<file path="config.mk">
export PLATFORM = ihp-sg13g2
export DESIGN_NAME = rv_decode_stage
export DESIGN_NICKNAME = d
export VERILOG_FILES = /design/src/rtl/rv_decode_stage.sv
export SDC_FILE = /design/constraint.sdc
export NUM_CORES = 1
export LEC_CHECK = 0
export ABC_AREA = 1
export BUFFER_PORTS_ARGS = -buffer_cell sg13g2_buf_2
export CAP_MARGIN = 20
export CORE_ASPECT_RATIO = 0.5
export CORE_MARGIN = 24
export CORE_UTILIZATION = 50
export CTS_CLUSTER_DIAMETER = 100
export DETAILED_ROUTE_END_ITERATION = 16
export PLACE_DENSITY = 0.81
export SYNTH_ARGS = -nofsm -noshare
export SYNTH_HDL_FRONTEND = slang
export SYNTH_SLANG_ARGS = --single-unit
</file>
<file path="constraint.sdc">
create_clock -name clk -period 1.6 [get_ports clk]
set_input_delay 0.16 -clock clk [delete_from_list [all_inputs] [get_ports clk]]
set_output_delay 0.16 -clock clk [all_outputs]
set_load 0.03 [all_outputs]
</file>
<file path="src/rtl/rv_decode_stage.sv">
// RV32I decode stage: turns a fetched instruction word + PC into the registered control bundle for execute.
// Latency: one cycle from an accepted instruction to out_valid; full throughput (drain and refill in the same cycle).
// Backpressure: in_ready = !out_valid || out_ready; the held bundle stays bit-stable while out_ready is low; flush empties the stage.
//
// Ports:
//   clk, rst_n                      clock, asynchronous active-low reset
//   in_valid/in_ready, in_instr,    fetch side handshake, instruction word and its address
//   in_pc
//   flush                           kills the held bundle and drops the incoming instruction
//   out_valid/out_ready, out_pc     execute side handshake and registered PC
//   alu_op, alu_func, imm           ALU class, {instr[30], funct3}, sign-extended immediate
//   rs1, rs2, rd                    raw register address fields
//   reg_write .. auipc, illegal     datapath enables and unsupported-instruction flag
module rv_decode_stage #(
  parameter int XLEN = 32,
  parameter int PC_W = 32
) (
  input  logic            clk,
  input  logic            rst_n,
  input  logic            in_valid,
  output logic            in_ready,
  input  logic [31:0]     in_instr,
  input  logic [PC_W-1:0] in_pc,
  input  logic            flush,
  output logic            out_valid,
  input  logic            out_ready,
  output logic [PC_W-1:0] out_pc,
  output logic [2:0]      alu_op,
  output logic [3:0]      alu_func,
  output logic [XLEN-1:0] imm,
  output logic [4:0]      rs1,
  output logic [4:0]      rs2,
  output logic [4:0]      rd,
  output logic            reg_write,
  output logic            mem_read,
  output logic            mem_write,
  output logic            branch,
  output logic            jal,
  output logic            jalr,
  output logic            alu_src_imm,
  output logic            lui,
  output logic            auipc,
  output logic            illegal
);

  localparam logic [6:0] OPC_LOAD   = 7'b0000011;
  localparam logic [6:0] OPC_STORE  = 7'b0100011;
  localparam logic [6:0] OPC_BRANCH = 7'b1100011;
  localparam logic [6:0] OPC_JAL    = 7'b1101111;
  localparam logic [6:0] OPC_JALR   = 7'b1100111;
  localparam logic [6:0] OPC_LUI    = 7'b0110111;
  localparam logic [6:0] OPC_AUIPC  = 7'b0010111;
  localparam logic [6:0] OPC_OP     = 7'b0110011;
  localparam logic [6:0] OPC_OP_IMM = 7'b0010011;
  localparam logic [6:0] OPC_FENCE  = 7'b0001111;
  localparam logic [6:0] OPC_SYSTEM = 7'b1110011;

  localparam logic [2:0] ALU_ADD  = 3'b000;
  localparam logic [2:0] ALU_SUB  = 3'b001;
  localparam logic [2:0] ALU_REG  = 3'b010;
  localparam logic [2:0] ALU_IMM  = 3'b110;

  typedef struct packed {
    logic [PC_W-1:0] pc;
    logic [2:0]      alu_op;
    logic [3:0]      alu_func;
    logic [XLEN-1:0] imm;
    logic [4:0]      rs1;
    logic [4:0]      rs2;
    logic [4:0]      rd;
    logic            reg_write;
    logic            mem_read;
    logic            mem_write;
    logic            branch;
    logic            jal;
    logic            jalr;
    logic            alu_src_imm;
    logic            lui;
    logic            auipc;
    logic            illegal;
  } ctl_t;

  typedef enum logic {S_EMPTY = 1'b0, S_FULL = 1'b1} state_t;

  state_t          r_state;
  state_t          w_state_nxt;
  ctl_t            r_ctl;
  ctl_t            w_dec;
  logic            w_load;
  logic            w_in_ready;
  logic [6:0]      w_opcode;
  logic [2:0]      w_funct3;
  logic [6:0]      w_funct7;
  logic [XLEN-1:0] w_imm_i;
  logic [XLEN-1:0] w_imm_s;
  logic [XLEN-1:0] w_imm_b;
  logic [XLEN-1:0] w_imm_u;
  logic [XLEN-1:0] w_imm_j;

  assign w_opcode = in_instr[6:0];
  assign w_funct3 = in_instr[14:12];
  assign w_funct7 = in_instr[31:25];

  // Size casts of signed operands replicate instr[31] up to XLEN.
  assign w_imm_i = XLEN'($signed(in_instr[31:20]));
  assign w_imm_s = XLEN'($signed({in_instr[31:25], in_instr[11:7]}));
  assign w_imm_b = XLEN'($signed({in_instr[31], in_instr[7], in_instr[30:25], in_instr[11:8], 1'b0}));
  assign w_imm_u = XLEN'($signed({in_instr[31:12], 12'b0}));
  assign w_imm_j = XLEN'($signed({in_instr[31], in_instr[19:12], in_instr[20], in_instr[30:21], 1'b0}));

  always_comb begin
    w_dec          = '0;
    w_dec.pc       = in_pc;
    w_dec.alu_func = {in_instr[30], w_funct3};
    w_dec.rs1      = in_instr[19:15];
    w_dec.rs2      = in_instr[24:20];
    w_dec.rd       = in_instr[11:7];
    case (w_opcode)
      OPC_OP: begin
        if (w_funct7 == 7'b0000000 || w_funct7 == 7'b0100000) begin
          w_dec.alu_op    = ALU_REG;
          w_dec.reg_write = 1'b1;
        end else begin
          w_dec.illegal = 1'b1;
        end
      end
      OPC_OP_IMM: begin
        // Shifts need instr[30] to pick SRLI/SRAI, so they take the R-type class.
        w_dec.alu_op      = (w_funct3 == 3'd1 || w_funct3 == 3'd5) ? ALU_REG : ALU_IMM;
        w_dec.imm         = w_imm_i;
        w_dec.alu_src_imm = 1'b1;
        w_dec.reg_write   = 1'b1;
      end
      OPC_LOAD: begin
        w_dec.alu_op      = ALU_ADD;
        w_dec.imm         = w_imm_i;
        w_dec.alu_src_imm = 1'b1;
        w_dec.mem_read    = 1'b1;
        w_dec.reg_write   = 1'b1;
      end
      OPC_STORE: begin
        w_dec.alu_op      = ALU_ADD;
        w_dec.imm         = w_imm_s;
        w_dec.alu_src_imm = 1'b1;
        w_dec.mem_write   = 1'b1;
      end
      OPC_BRANCH: begin
        w_dec.alu_op = ALU_SUB;
        w_dec.imm    = w_imm_b;
        w_dec.branch = 1'b1;
      end
      OPC_JAL: begin
        w_dec.alu_op      = ALU_ADD;
        w_dec.imm         = w_imm_j;
        w_dec.alu_src_imm = 1'b1;
        w_dec.jal         = 1'b1;
        w_dec.reg_write   = 1'b1;
      end
      OPC_JALR: begin
        w_dec.alu_op      = ALU_ADD;
        w_dec.imm         = w_imm_i;
        w_dec.alu_src_imm = 1'b1;
        w_dec.jalr        = 1'b1;
        w_dec.reg_write   = 1'b1;
      end
      OPC_LUI: begin
        w_dec.alu_op      = ALU_ADD;
        w_dec.imm         = w_imm_u;
        w_dec.alu_src_imm = 1'b1;
        w_dec.lui         = 1'b1;
        w_dec.reg_write   = 1'b1;
      end
      OPC_AUIPC: begin
        w_dec.alu_op      = ALU_ADD;
        w_dec.imm         = w_imm_u;
        w_dec.alu_src_imm = 1'b1;
        w_dec.auipc       = 1'b1;
        w_dec.reg_write   = 1'b1;
      end
      OPC_FENCE, OPC_SYSTEM: begin
        // Treated as a NOP: nothing enabled, not flagged.
      end
      default: begin
        w_dec.illegal = 1'b1;
      end
    endcase
    // Writes to x0 are suppressed here so execute never needs to look at rd.
    if (w_dec.rd == 5'd0) begin
      w_dec.reg_write = 1'b0;
    end
  end

  assign w_in_ready = (r_state == S_EMPTY) || out_ready;

  always_comb begin
    w_state_nxt = r_state;
    w_load      = 1'b0;
    if (flush) begin
      w_state_nxt = S_EMPTY;
    end else begin
      w_load = in_valid && w_in_ready;
      if (w_load) begin
        w_state_nxt = S_FULL;
      end else if (out_ready) begin
        w_state_nxt = S_EMPTY;
      end
    end
  end

  always_ff @(posedge clk or negedge rst_n) begin
    if (!rst_n) begin
      r_state <= S_EMPTY;
    end else begin
      r_state <= w_state_nxt;
    end
  end

  // Bundle only changes on a load, which keeps it stable during a stall.
  always_ff @(posedge clk or negedge rst_n) begin
    if (!rst_n) begin
      r_ctl <= '0;
    end else if (w_load) begin
      r_ctl <= w_dec;
    end
  end

  assign in_ready    = w_in_ready;
  assign out_valid   = (r_state == S_FULL);
  assign out_pc      = r_ctl.pc;
  assign alu_op      = r_ctl.alu_op;
  assign alu_func    = r_ctl.alu_func;
  assign imm         = r_ctl.imm;
  assign rs1         = r_ctl.rs1;
  assign rs2         = r_ctl.rs2;
  assign rd          = r_ctl.rd;
  assign reg_write   = r_ctl.reg_write;
  assign mem_read    = r_ctl.mem_read;
  assign mem_write   = r_ctl.mem_write;
  assign branch      = r_ctl.branch;
  assign jal         = r_ctl.jal;
  assign jalr        = r_ctl.jalr;
  assign alu_src_imm = r_ctl.alu_src_imm;
  assign lui         = r_ctl.lui;
  assign auipc       = r_ctl.auipc;
  assign illegal     = r_ctl.illegal;

endmodule

</file>
* Word level (Yosys, flattened, before mapping)
Index checks and enable logic that the tools add are counted.
** Cells by class
- Equal/unequal tests :: 14
- Muxes and demuxes :: 21
- Bitwise logic cells :: 1
- Reduce and logical (&&, ||, !) cells :: 12
** Operators by type and width (number)
- $pmux 32 s5 :: 1
- $eq 7x6->1 const B :: 4
- $eq 7x7->1 const B :: 4
- $mux 1 :: 15
- $eq 7x5->1 const B :: 2
- $reduce_or 10->1 :: 1
- $pmux 3 s3 :: 1
- $eq 7x2->1 const B :: 1
- $eq 7x4->1 const B :: 1
- $logic_not 7->1 :: 1
- $reduce_or 7->1 :: 1
- $reduce_or 6->1 :: 1
- $logic_not 5->1 :: 1
- $pmux 1 s2 :: 2
- $eq 3x1->1 const B :: 1
- $eq 3x3->1 const B :: 1
- $logic_or 1x1->1 :: 3
- $mux 3 :: 1
- $reduce_bool 3->1 :: 1
- $reduce_or 3->1 :: 1
- $mux 2 :: 1
- $reduce_or 2->1 :: 1
- $logic_and 1x1->1 :: 1
- $not 1->1 :: 1
** Storage, ports and cells
- Bits in registers :: 97
- Output and inout port bits :: 98
- Word-level logic and storage cells :: 66

* Longest topological paths before layout
Gate-level depths: netlist of the first run.
- Depth in word-level cells :: 5
- Mapped depth :: 10

* Worst setup path after synthesis of the first run
OpenSTA, ideal clock, no wires.
- Path kind :: register -> register
- From :: register r_state, in the netlist out_valid
- To :: register r_ctl (netlist bit imm[28])
- Arrival :: 1.039 ns
- Required time :: 1.479 ns
- Slack :: 0.440 ns
- Stages on the path, launching flop included :: 10
- Buffers on the path :: 2
- Clock period less this slack :: 1.160 ns
- Cell sequence :: dfrbpq_1 -> nand2b_1 -> nand2_1 -> buf_2 -> inv_2 -> buf_2 -> nand2_1 -> nor2_1 -> a21oi_1 -> nand2_2
** Between the ends
- Longest elaborated chain between the ends :: 4
** Ends and longest elaborated chain
- from (decl) :: line 85 : state_t r_state;
- from (signal assigned) :: line 214 : r_state <= w_state_nxt;
- $not 1->1 :: line 193 : assign w_in_ready = (r_state == S_EMPTY) || out_ready;
- $logic_or 1x1->1 :: line 193
- net in_ready :: line 21 : output logic in_ready,
- $logic_and 1x1->1 :: line 201 : w_load = in_valid && w_in_ready;
- $mux 1 :: line 198 : if (flush) begin
- to (signal assigned) :: line 223 : r_ctl <= w_dec;
- to (decl) :: line 87 : ctl_t r_ctl;
The timed path passes the listed nets, and every way through them passes these cells.
A chain may end at the register's enable or synchronous reset.

* Worst setup path after layout of the first run
- From :: input port flush
- To :: register r_ctl (netlist bit imm[21])
** Between the ends
- Longest elaborated chain between the ends :: 1
** Ends and longest elaborated chain
- from (decl) :: line 24 : input logic flush,
- $mux 1 :: line 198
No other way between the ends.

==> results.cfg, run 1 <==
[setup_path]
crit_path_cell_trace = dlygate4sd3_1, buf_2, nor2_1, nand2_1, buf_1, buf_1, buf_1, nor2b_1, a22oi_1, nand2_1
cp.depth = 10
cp_max_fo = 8
cp.arrival_ns = 1.57
crit_type = in -> reg
slowest_stage = dlygate4sd3_1
end_kind = register
crit_top_cell = buf_1
required_ns = 1.77
crit_buf_inv = 5
start_kind = input port
crit_family = buffers and inverters
worstRegToRegCells = 8
max_stage_delay_ns = 0.36

[drt]
final_antenna_net_count = 0
dr_wl_metal4_um = 604
drcViolationCount = 0
wirelength_um = 17760
dr.pass1.iters = 4
vias = 3396
viasPerCell = 5.660
wl_metal3_um = 6807
highest_layer = Metal4
wl_per_cell_um = 29.60
first_iter_violations = 316
wl_metal2_um = 10350

[clocking]
cts.sinks = 96
numCtsBuffers = 17
postCtsSetupRepairBufs = 0
clockBufferDepth = 2
cts_resized = 0
clk_latency_ns = 0.29
cts.clk_slew.worst_paths_ns = 0.03
tritoncts = done
hold_buffers = 1
root_buffer = buf_8
htreeDepth = 4

[logic_synthesis]
avgSynthCellArea_um2 = 19.52
ys_ff_latch = 96
ys_types = 25
synth_comb_area_leader = simple AND/OR/NAND/NOR gates
yosys_warnings = 1
synth_area_um2 = 7455
synth_compound_area_frac = 0.06907
synth_nets = 451
synth_flop_cell = dfrbpq_1
synthSimpleGateAreaFrac = 0.1682
synth_top_area_frac = 0.6308
synth_commonest_cells = 96 x dfrbpq_1, 72 x nand2_1, 36 x mux2_1
yosysMostFrequentCell = dfrbpq_1
yosysSeqAreaShare = 0.6308
yosys.area.top_type = dfrbpq_1
synth_cells = 382
synth-xor-area-share = 0
synth_mux_area_frac = 0.08762
synthTopCellsByArea = dfrbpq_1 63%, mux2_1 8.8%, nand2_1 7.0%

[floorplan]
rows = 22
tap_cells = 0
start_util = 0.5203
ios = 167
fp.dieArea_um2 = 29650
die_w_um = 220.7
dieHeight_um = 134.3
core_region_area_um2 = 14330

[pwr]
switching_share = 0.1913
pwr-share-clk = 0.326
powerDensity_nw_per_um2 = 670.2
switchingPower_mw = 1.275
combPwrFrac = 0.126
p_leak_nw = 359.5
power_frac_seq = 0.548
p_int_mw = 5.387
vdd.ir_drop.worst_uv = 6026

[hold_path]
hold_class = in -> reg
min_path_cells = 3

[grt]
grt_max_degree = 17
grt_pass1_wl_um = 26050
grt_antenna_before_repair = 0
grt_pass1_vias = 3612
grt_util_all_layers = 0.07903
grt_overflow = 0

[final_layout]
instances_no_fill = 600
n_antenna_cell = 0
multi_input_area_um2 = 2422
regArea_um2 = 4703
drive_above_1_share = 0.3317
layout.nets = 671
n_fill_cell = 634
syn2layout_area_growth_pct = 33.34

[run_status]
status = finished with violations
violations = max-fanout violations

[timing]
rsz0062_at_grt = no
fin_crit_sh = 0.8718
drv_fanout = 1
hold_violations = 0
slew_headroom = 0.8565
fmax_ghz = 0.7169
finalSetupTns_ns = 0
worstMarginPinSlew_ns = 0.3598
period_minus_slack_ns = 1.395
drv_slew = 0
setup_viol = 0
fin_skew_ns = 0.006918

[run]
max_cap_violations = 0

[placement]
place_inst = 582
hpwlAfterDp_um = 14500
port_buffers = 166
globalplace.congestion = 0.5441
==> registers in the layout, summed over array words and instances, names as in the netlist, 2 cells and up <==
register	flops
imm	32
out_pc	32
rd	5
rs1	5
rs2	5
alu_func	4
alu_op	2
==> worst paths after layout <==
check	start	end	slack [ns]
setup / recovery	flush	imm[21]	0.21
hold reg to reg	mem_write	mem_write	0.29
min in group asynchronous	rst_n	out_pc[11]	0.25
max in group asynchronous	rst_n	imm[24]	1.05
hold / removal	in_instr[18]	rs1[3]	0.05
setup reg to reg	out_valid	imm[21]	0.31
==> worst register-to-register path, stage by stage (launching register included) <==
cell and delay, ns:
dfrbpq_1 0.19, nand2b_1 0.10, nand2_1 0.14, buf_1 0.18, buf_1 0.16, buf_1 0.15, nor2b_1 0.09, a22oi_1 0.10
nand2_1 0.06
==> power by group through the flow <==
stage / clock network [mW] / logic (mW) / registers, mW
floorplan: 0 / 0.210 / 3.91
global placement: 0 / 0.837 / 3.67
detailed placement: 0 / 0.845 / 3.68
CTS: 2.20 / 0.853 / 3.65
global route: 2.28 / 0.903 / 3.67
finish: 2.17 / 0.839 / 3.65
==> routing by layer <==
layer	global-route usage	vias to the layer above
Metal5	0	-
Metal4	0.0004572	0
Metal3	0.1111	75
Metal2	0.2178	1537
Metal1	-	1784
==> logic make-up (layout without fill, tap and decap cells) <==
family	after synthesis	in the layout
AO/OA/AOI/OAI	50	50
buffers and inverters	44	262
flip-flops	96	96
multiplexers	36	36
AND/OR/NAND/NOR	156	156
==> placed cells by master (no fill, tap or decap) <==
master | Yosys | layout
nor2_2 | 2 | 2
nand3_1 | 21 | 21
inv_2 | 3 | 3
buf_1 | 3 | 49
mux2_1 | 36 | 36
a22oi_1 | 9 | 9
nand2_2 | 6 | 6
nand2_1 | 72 | 72
a21o_1 | 11 | 11
dfrbpq_1 | 96 | 96
nand2b_1 | 7 | 7
nor3_2 | 1 | 1
and3_1 | 1 | 1
inv_4 | 1 | 1
inv_1 | 22 | 22
o21ai_1 | 15 | 15
a21oi_1 | 14 | 14
nor2b_1 | 8 | 8
a221oi_1 | 1 | 1
buf_2 | 12 | 168
dlygate4sd3_1 | 0 | 1
buf_16 | 0 | 16
and2_1 | 1 | 1
inv_8 | 1 | 1
nor2_1 | 31 | 31
buf_8 | 0 | 1
nor3_1 | 6 | 6
==> area by class of cell <==
class / count / share of cell area
multi-input combinational: 242 / 0.2437
sequential: 96 / 0.4731
timing repair buffer: 218 / 0.1907
clock buffer: 17 / 0.07538
inverter: 27 / 0.01716
==> stage by stage <==
| step | total power, mW | setup WS [ns] | area, um^2 | hold slack [ns] | util |
|---|---|---|---|---|---|
| final | 6.662 | 0.2051 | 9941 | 0.04919 | 0.6937 |
| after global routing | 6.855 | 0.1072 | 9941 | 0.02294 | 0.6937 |
| after CTS | 6.703 | 0.2366 | 9941 | 0.02504 | 0.6937 |
| after detailed placement | 4.521 | 0.2546 | 9175 | 0.2831 | 0.6403 |
| after global placement | 4.505 | 0.3076 | 9175 | 0.2794 | 0.6403 |
| after floorplan | 4.120 | 0.4398 | 7455 | 0.2127 | - |
(Power assumes the default switching activity.)
==> run 2, diff against run 1 <==
BUFFER_PORTS_ARGS = -buffer_cell sg13g2_buf_4   (was -buffer_cell sg13g2_buf_2)
==> run 2 against run 1 <==
Against the previous run: largest cell class unchanged; the flow still finishes with violations (max-fanout violations); non-clock buffer count shrank 8; critical path type unchanged; clock skew fell by 0.0028 ns; worst hold slack improved by 0.0023 ns; highest routed layer unchanged.
==> results.cfg, run 2 (synthesis gave the netlist of run 1 again) <==
[setup_path]
end_kind = register
r2r_slack_ns = 0.29
cp_max_fo = 8
max_stage_delay_ns = 0.36
slowest_stage = dlygate4sd3_1
required_ns = 1.77
cp.depth = 10
cp.arrival_ns = 1.58
r2r_end = imm[0]
crit_path_cell_trace = dlygate4sd3_1, buf_4, nor2_1, nand2_1, buf_2, buf_1, buf_1, nor2b_1, a22oi_1, nand2_1
worstRegToRegCells = 8
crit_family = buffers and inverters
crit_type = in -> reg
regToRegStartpoint = out_valid
crit_buf_inv = 5
start_kind = input port

[timing]
drv_slew = 0
fin_crit_sh = 0.8761
hold_ws_ns = 0.05152
drv_fanout = 1
slew_headroom = 0.8639
fin_skew_ns = 0.004082
finalSetupTns_ns = 0
period_minus_slack_ns = 1.402
hold_violations = 0
fin_ws_ns = 0.1982
rsz0062_at_grt = no
worstMarginPinSlew_ns = 0.3411
setup_viol = 0
fmax_ghz = 0.7134

[drt]
wirelength_um = 18470
dr_wl_metal4_um = 351
dr.pass1.iters = 4
wl_metal2_um = 11040
drcViolationCount = 0
viasPerCell = 5.701
final_antenna_net_count = 0
wl_per_cell_um = 31.20
wl_metal3_um = 7083
vias = 3375
first_iter_violations = 213

[placement]
hpwlAfterDp_um = 14980
place_inst = 574
port_buffers = 166
globalplace.congestion = 0.5418
preCtsSetupSlack_ns = 0.2537

[hold_path]
hold_class = in -> reg
min_to = rs1[0]
hp-start = in_instr[15]
min_path_cells = 3

[grt]
grt_overflow = 0
grt_util_all_layers = 0.08307
grt_pass1_wl_um = 27120
grt_antenna_before_repair = 0
grt_max_degree = 17
grt_pass1_vias = 3597

[final_layout]
instances_no_fill = 592
n_antenna_cell = 0
drive_above_1_share = 0.3395
postLayoutCoreUtil = 0.7530
mostFrequentLayoutCells = 166 x buf_4, 96 x dfrbpq_1, 72 x nand2_1
syn2layout_area_growth_pct = 44.73
layout.nets = 663
final_common_cell = buf_4
n_fill_cell = 593

[floorplan]
dieHeight_um = 134.3
fp.dieArea_um2 = 29650
ios = 167
core_region_area_um2 = 14330
rows = 22
start_util = 0.5203
tap_cells = 0
die_w_um = 220.7

[pwr]
combPwrFrac = 0.145
switching_share = 0.1904
switchingPower_mw = 1.302
p_leak_nw = 324.6
power_frac_seq = 0.535
p_int_mw = 5.533
vdd.ir_drop.worst_uv = 6408
powerDensity_nw_per_um2 = 633.4
pwr-share-clk = 0.320

[clocking]
numCtsBuffers = 17
tritoncts = done
clk_latency_ns = 0.29
cts.clk_slew.worst_paths_ns = 0.03
htreeDepth = 4
cts_resized = 0
root_buffer = buf_8
clockBufferDepth = 2
cts.sinks = 96

[run_status]
status = finished with violations
violations = max-fanout violations

[run]
max_cap_violations = 0
==> run 2: layout make-up <==
| class | instances | area (um^2) | area share |
|---|---|---|---|
| Timing Repair Buffer | 210 | 2745 | 0.2544 |
| Sequential cell | 96 | 4703 | 0.4359 |
| Inverter | 27 | 170.6 | 0.01581 |
| Multi-Input combinational cell | 242 | 2422 | 0.2245 |
| Clock buffer | 17 | 749.3 | 0.06945 |
==> run 2: worst max path at each step <==
stage                     slack, ns   startpoint       to
final                          0.20        flush   imm[0]
after global routing           0.09        flush   imm[0]
after CTS                      0.20        flush   imm[0]
after detailed placement       0.25     in_valid   imm[0]
after global placement         0.25  in_instr[5]  imm[30]
after floorplan                0.44    out_valid  imm[28]
==> run 2: metal layers <==
metal	vias up	global-route usage	share of wire
Metal5	-	0	0
Metal1	1765	-	-
Metal4	0	0	0.019
Metal2	1557	0.2312	0.60
Metal3	53	0.1154	0.38
==> run 2: timing repair <==
action | 4_1_cts | 5_1_grt
hold buffers | 1 | 0
setup buffers | 0 | 0
endpoints found under the hold margin | 1 | 0
==> run 2: worst reg2reg max path, stage by stage (launching register included) <==
cell and delay [ns]:
dfrbpq_1 0.18, nand2b_1 0.10, nand2_1 0.16, buf_2 0.17, buf_1 0.17, buf_1 0.18, nor2b_1 0.08, a22oi_1 0.09
nand2_1 0.05
==> run 2: per-stage QoR <==
stage | cell area, um^2 | total power, mW
after floorplan | 7455 | 4.120
after global placement | 10020 | 4.659
after detailed placement | 10020 | 4.680
after CTS | 10790 | 6.870
after global routing | 10790 | 7.022
final | 10790 | 6.834
==> run 2: power groups by stage <==
stage / logic, mW / registers, mW / clock network (mW)
floorplan: 0.210 / 3.91 / 0
global placement: 0.978 / 3.68 / 0
detailed placement: 0.994 / 3.69 / 0
CTS: 1.00 / 3.66 / 2.20
global route: 1.05 / 3.69 / 2.29
finish: 0.990 / 3.66 / 2.19
==> run 3, diff against run 2 <==
CORE_UTILIZATION = 54   (was 50)
PLACE_DENSITY = 0.87   (was 0.81)
==> run 3 against run 2 <==
Against the previous run: the flow still finishes with violations (max-fanout violations); critical path depth fell by 2; utilization is 6.9 points higher; clock power about the same; worst hold slack got worse by 0.0024 ns; count of clock-buffer cells in the layout unchanged; final cell count is 1.0% higher; maximum frequency is 0.95% higher; die area shrank 5.3%; critical endpoint is now out_pc[20]; largest cell class unchanged; largest power group unchanged; highest routed layer unchanged.
==> results.cfg, run 3 (synthesis gave the netlist of run 1 again) <==
[pwr]
switchingPower_mw = 1.301
switching_share = 0.1903
vdd.ir_drop.worst_uv = 7100
powerDensity_nw_per_um2 = 631.1
finalPower_mw = 6.835
p_int_mw = 5.534
combPwrFrac = 0.145
p_leak_nw = 260.3
pwr-share-clk = 0.318
power_frac_seq = 0.536

[timing]
drv_fanout = 1
worstMarginPinSlew_ns = 0.3197
setup_viol = 0
drv_slew = 0
rsz0062_at_grt = no
period_minus_slack_ns = 1.389
fin_crit_sh = 0.8679
hold_violations = 0
fmax_ghz = 0.7201
finalSetupTns_ns = 0
fin_ws_ns = 0.2113
hold_ws_ns = 0.04915
slew_headroom = 0.8725
fin_skew_ns = 0.003505

[floorplan]
fp.dieArea_um2 = 28070
start_util = 0.5655
die_w_um = 214.2
dieHeight_um = 131.1
rows = 21
ios = 167
tap_cells = 0
core_region_area_um2 = 13180

[clocking]
clk_latency_ns = 0.29
cts.sinks = 96
tritoncts = done
clockBufferDepth = 2
root_buffer = buf_8
htreeDepth = 4
cts.clk_slew.worst_paths_ns = 0.03
numCtsBuffers = 17

[drt]
first_iter_violations = 228
wirelength_um = 18910
wl_per_cell_um = 31.62
final_antenna_net_count = 0
viasPerCell = 5.799
vias = 3468
drcViolationCount = 0
dr.pass1.iters = 4

[placement]
place_inst = 580
hpwlAfterDp_um = 14890
globalplace.congestion = 0.5371
port_buffers = 166
preCtsSetupSlack_ns = 0.2012
place_area_um2 = 10060

[grt]
grt_overflow = 0
grt_pass1_wl_um = 28000
grt_antenna_before_repair = 0
grt_pass1_vias = 3647
grt_util_all_layers = 0.08887
grt_max_degree = 17

[final_layout]
n_fill_cell = 454
drive_above_1_share = 0.3328
layout.nets = 669
postLayoutCoreUtil = 0.8215
n_antenna_cell = 0
postLayoutCellArea_um2 = 10830
final_common_cell = buf_4
regArea_um2 = 4703
mostFrequentLayoutCells = 166 x buf_4, 96 x dfrbpq_1, 72 x nand2_1
syn2layout_area_growth_pct = 45.27
instances_no_fill = 598
multi_input_area_um2 = 2422

[setup_path]
worstRegToRegCells = 6
crit_type = in -> reg
start_kind = input port
required_ns = 1.77
r2r_end = out_pc[20]
r2r_slack_ns = 0.25
end_kind = register
cp.arrival_ns = 1.56
regToRegStartpoint = out_valid
cp_max_fo = 8

[hold_path]
hold_class = in -> reg
hp-start = in_instr[16]
min_to = rs1[1]
min_path_cells = 3

[run_status]
status = finished with violations
violations = max-fanout violations

[run]
max_cap_violations = 0
run 3: changes by cell type in the layout (fill, tap and decap cells not counted), sizes merged:
cell  previous run  this run
buf            226       232
run 3: worst max-delay path by stage:
stage	start	endpoint	slack, ns	cells after the start
finish	flush	out_pc[20]	0.21	8
global route	out_valid	out_pc[20]	0.10	6
CTS	flush	out_pc[20]	0.20	8
detailed placement	out_ready	out_pc[25]	0.20	7
global placement	out_ready	out_pc[4]	0.26	7
floorplan	out_valid	imm[28]	0.44	9
run 3: layout make-up:
class                           count  area share
Sequential cell                    96      0.4342
Multi-Input combinational cell    242      0.2237
Clock buffer                       17     0.06919
Timing Repair Buffer              216      0.2572
Inverter                           27     0.01575
run 3: critical path, cell delays in order:
cell and delay (ns):
dlygate4sd3_1 0.35, buf_4 0.09, nor2_1 0.03, nand2_1 0.09
buf_2 0.13, buf_1 0.21, buf_1 0.26, mux2_1 0.22
run 3: timing repair:
action / 4_1_cts / 5_1_grt
setup buffers: 0 / 0
hold buffers: 1 / 0
hold endpoints to repair: 1 / 0
setup endpoints to repair: 0 / 0
gates resized for setup: 0 / 0
run 3: power groups by stage:
stage	sequential, mW	clock, mW	combinational, mW
floorplan	3.91	0	0.210
global placement	3.68	0	0.979
detailed placement	3.69	0	0.996
CTS	3.67	2.19	1.01
global route	3.69	2.28	1.06
finish	3.67	2.18	0.994
run 3: per-layer routing:
layer | GRT usage | routed length (um) | share of wire | vias up
Metal3 | 0.1233 | 7413 | 0.39 | 59
Metal5 | 0 | 0 | 0 | -
Metal4 | 0 | 268 | 0.014 | 0
Metal1 | - | - | - | 1781
Metal2 | 0.2455 | 11230 | 0.59 | 1628
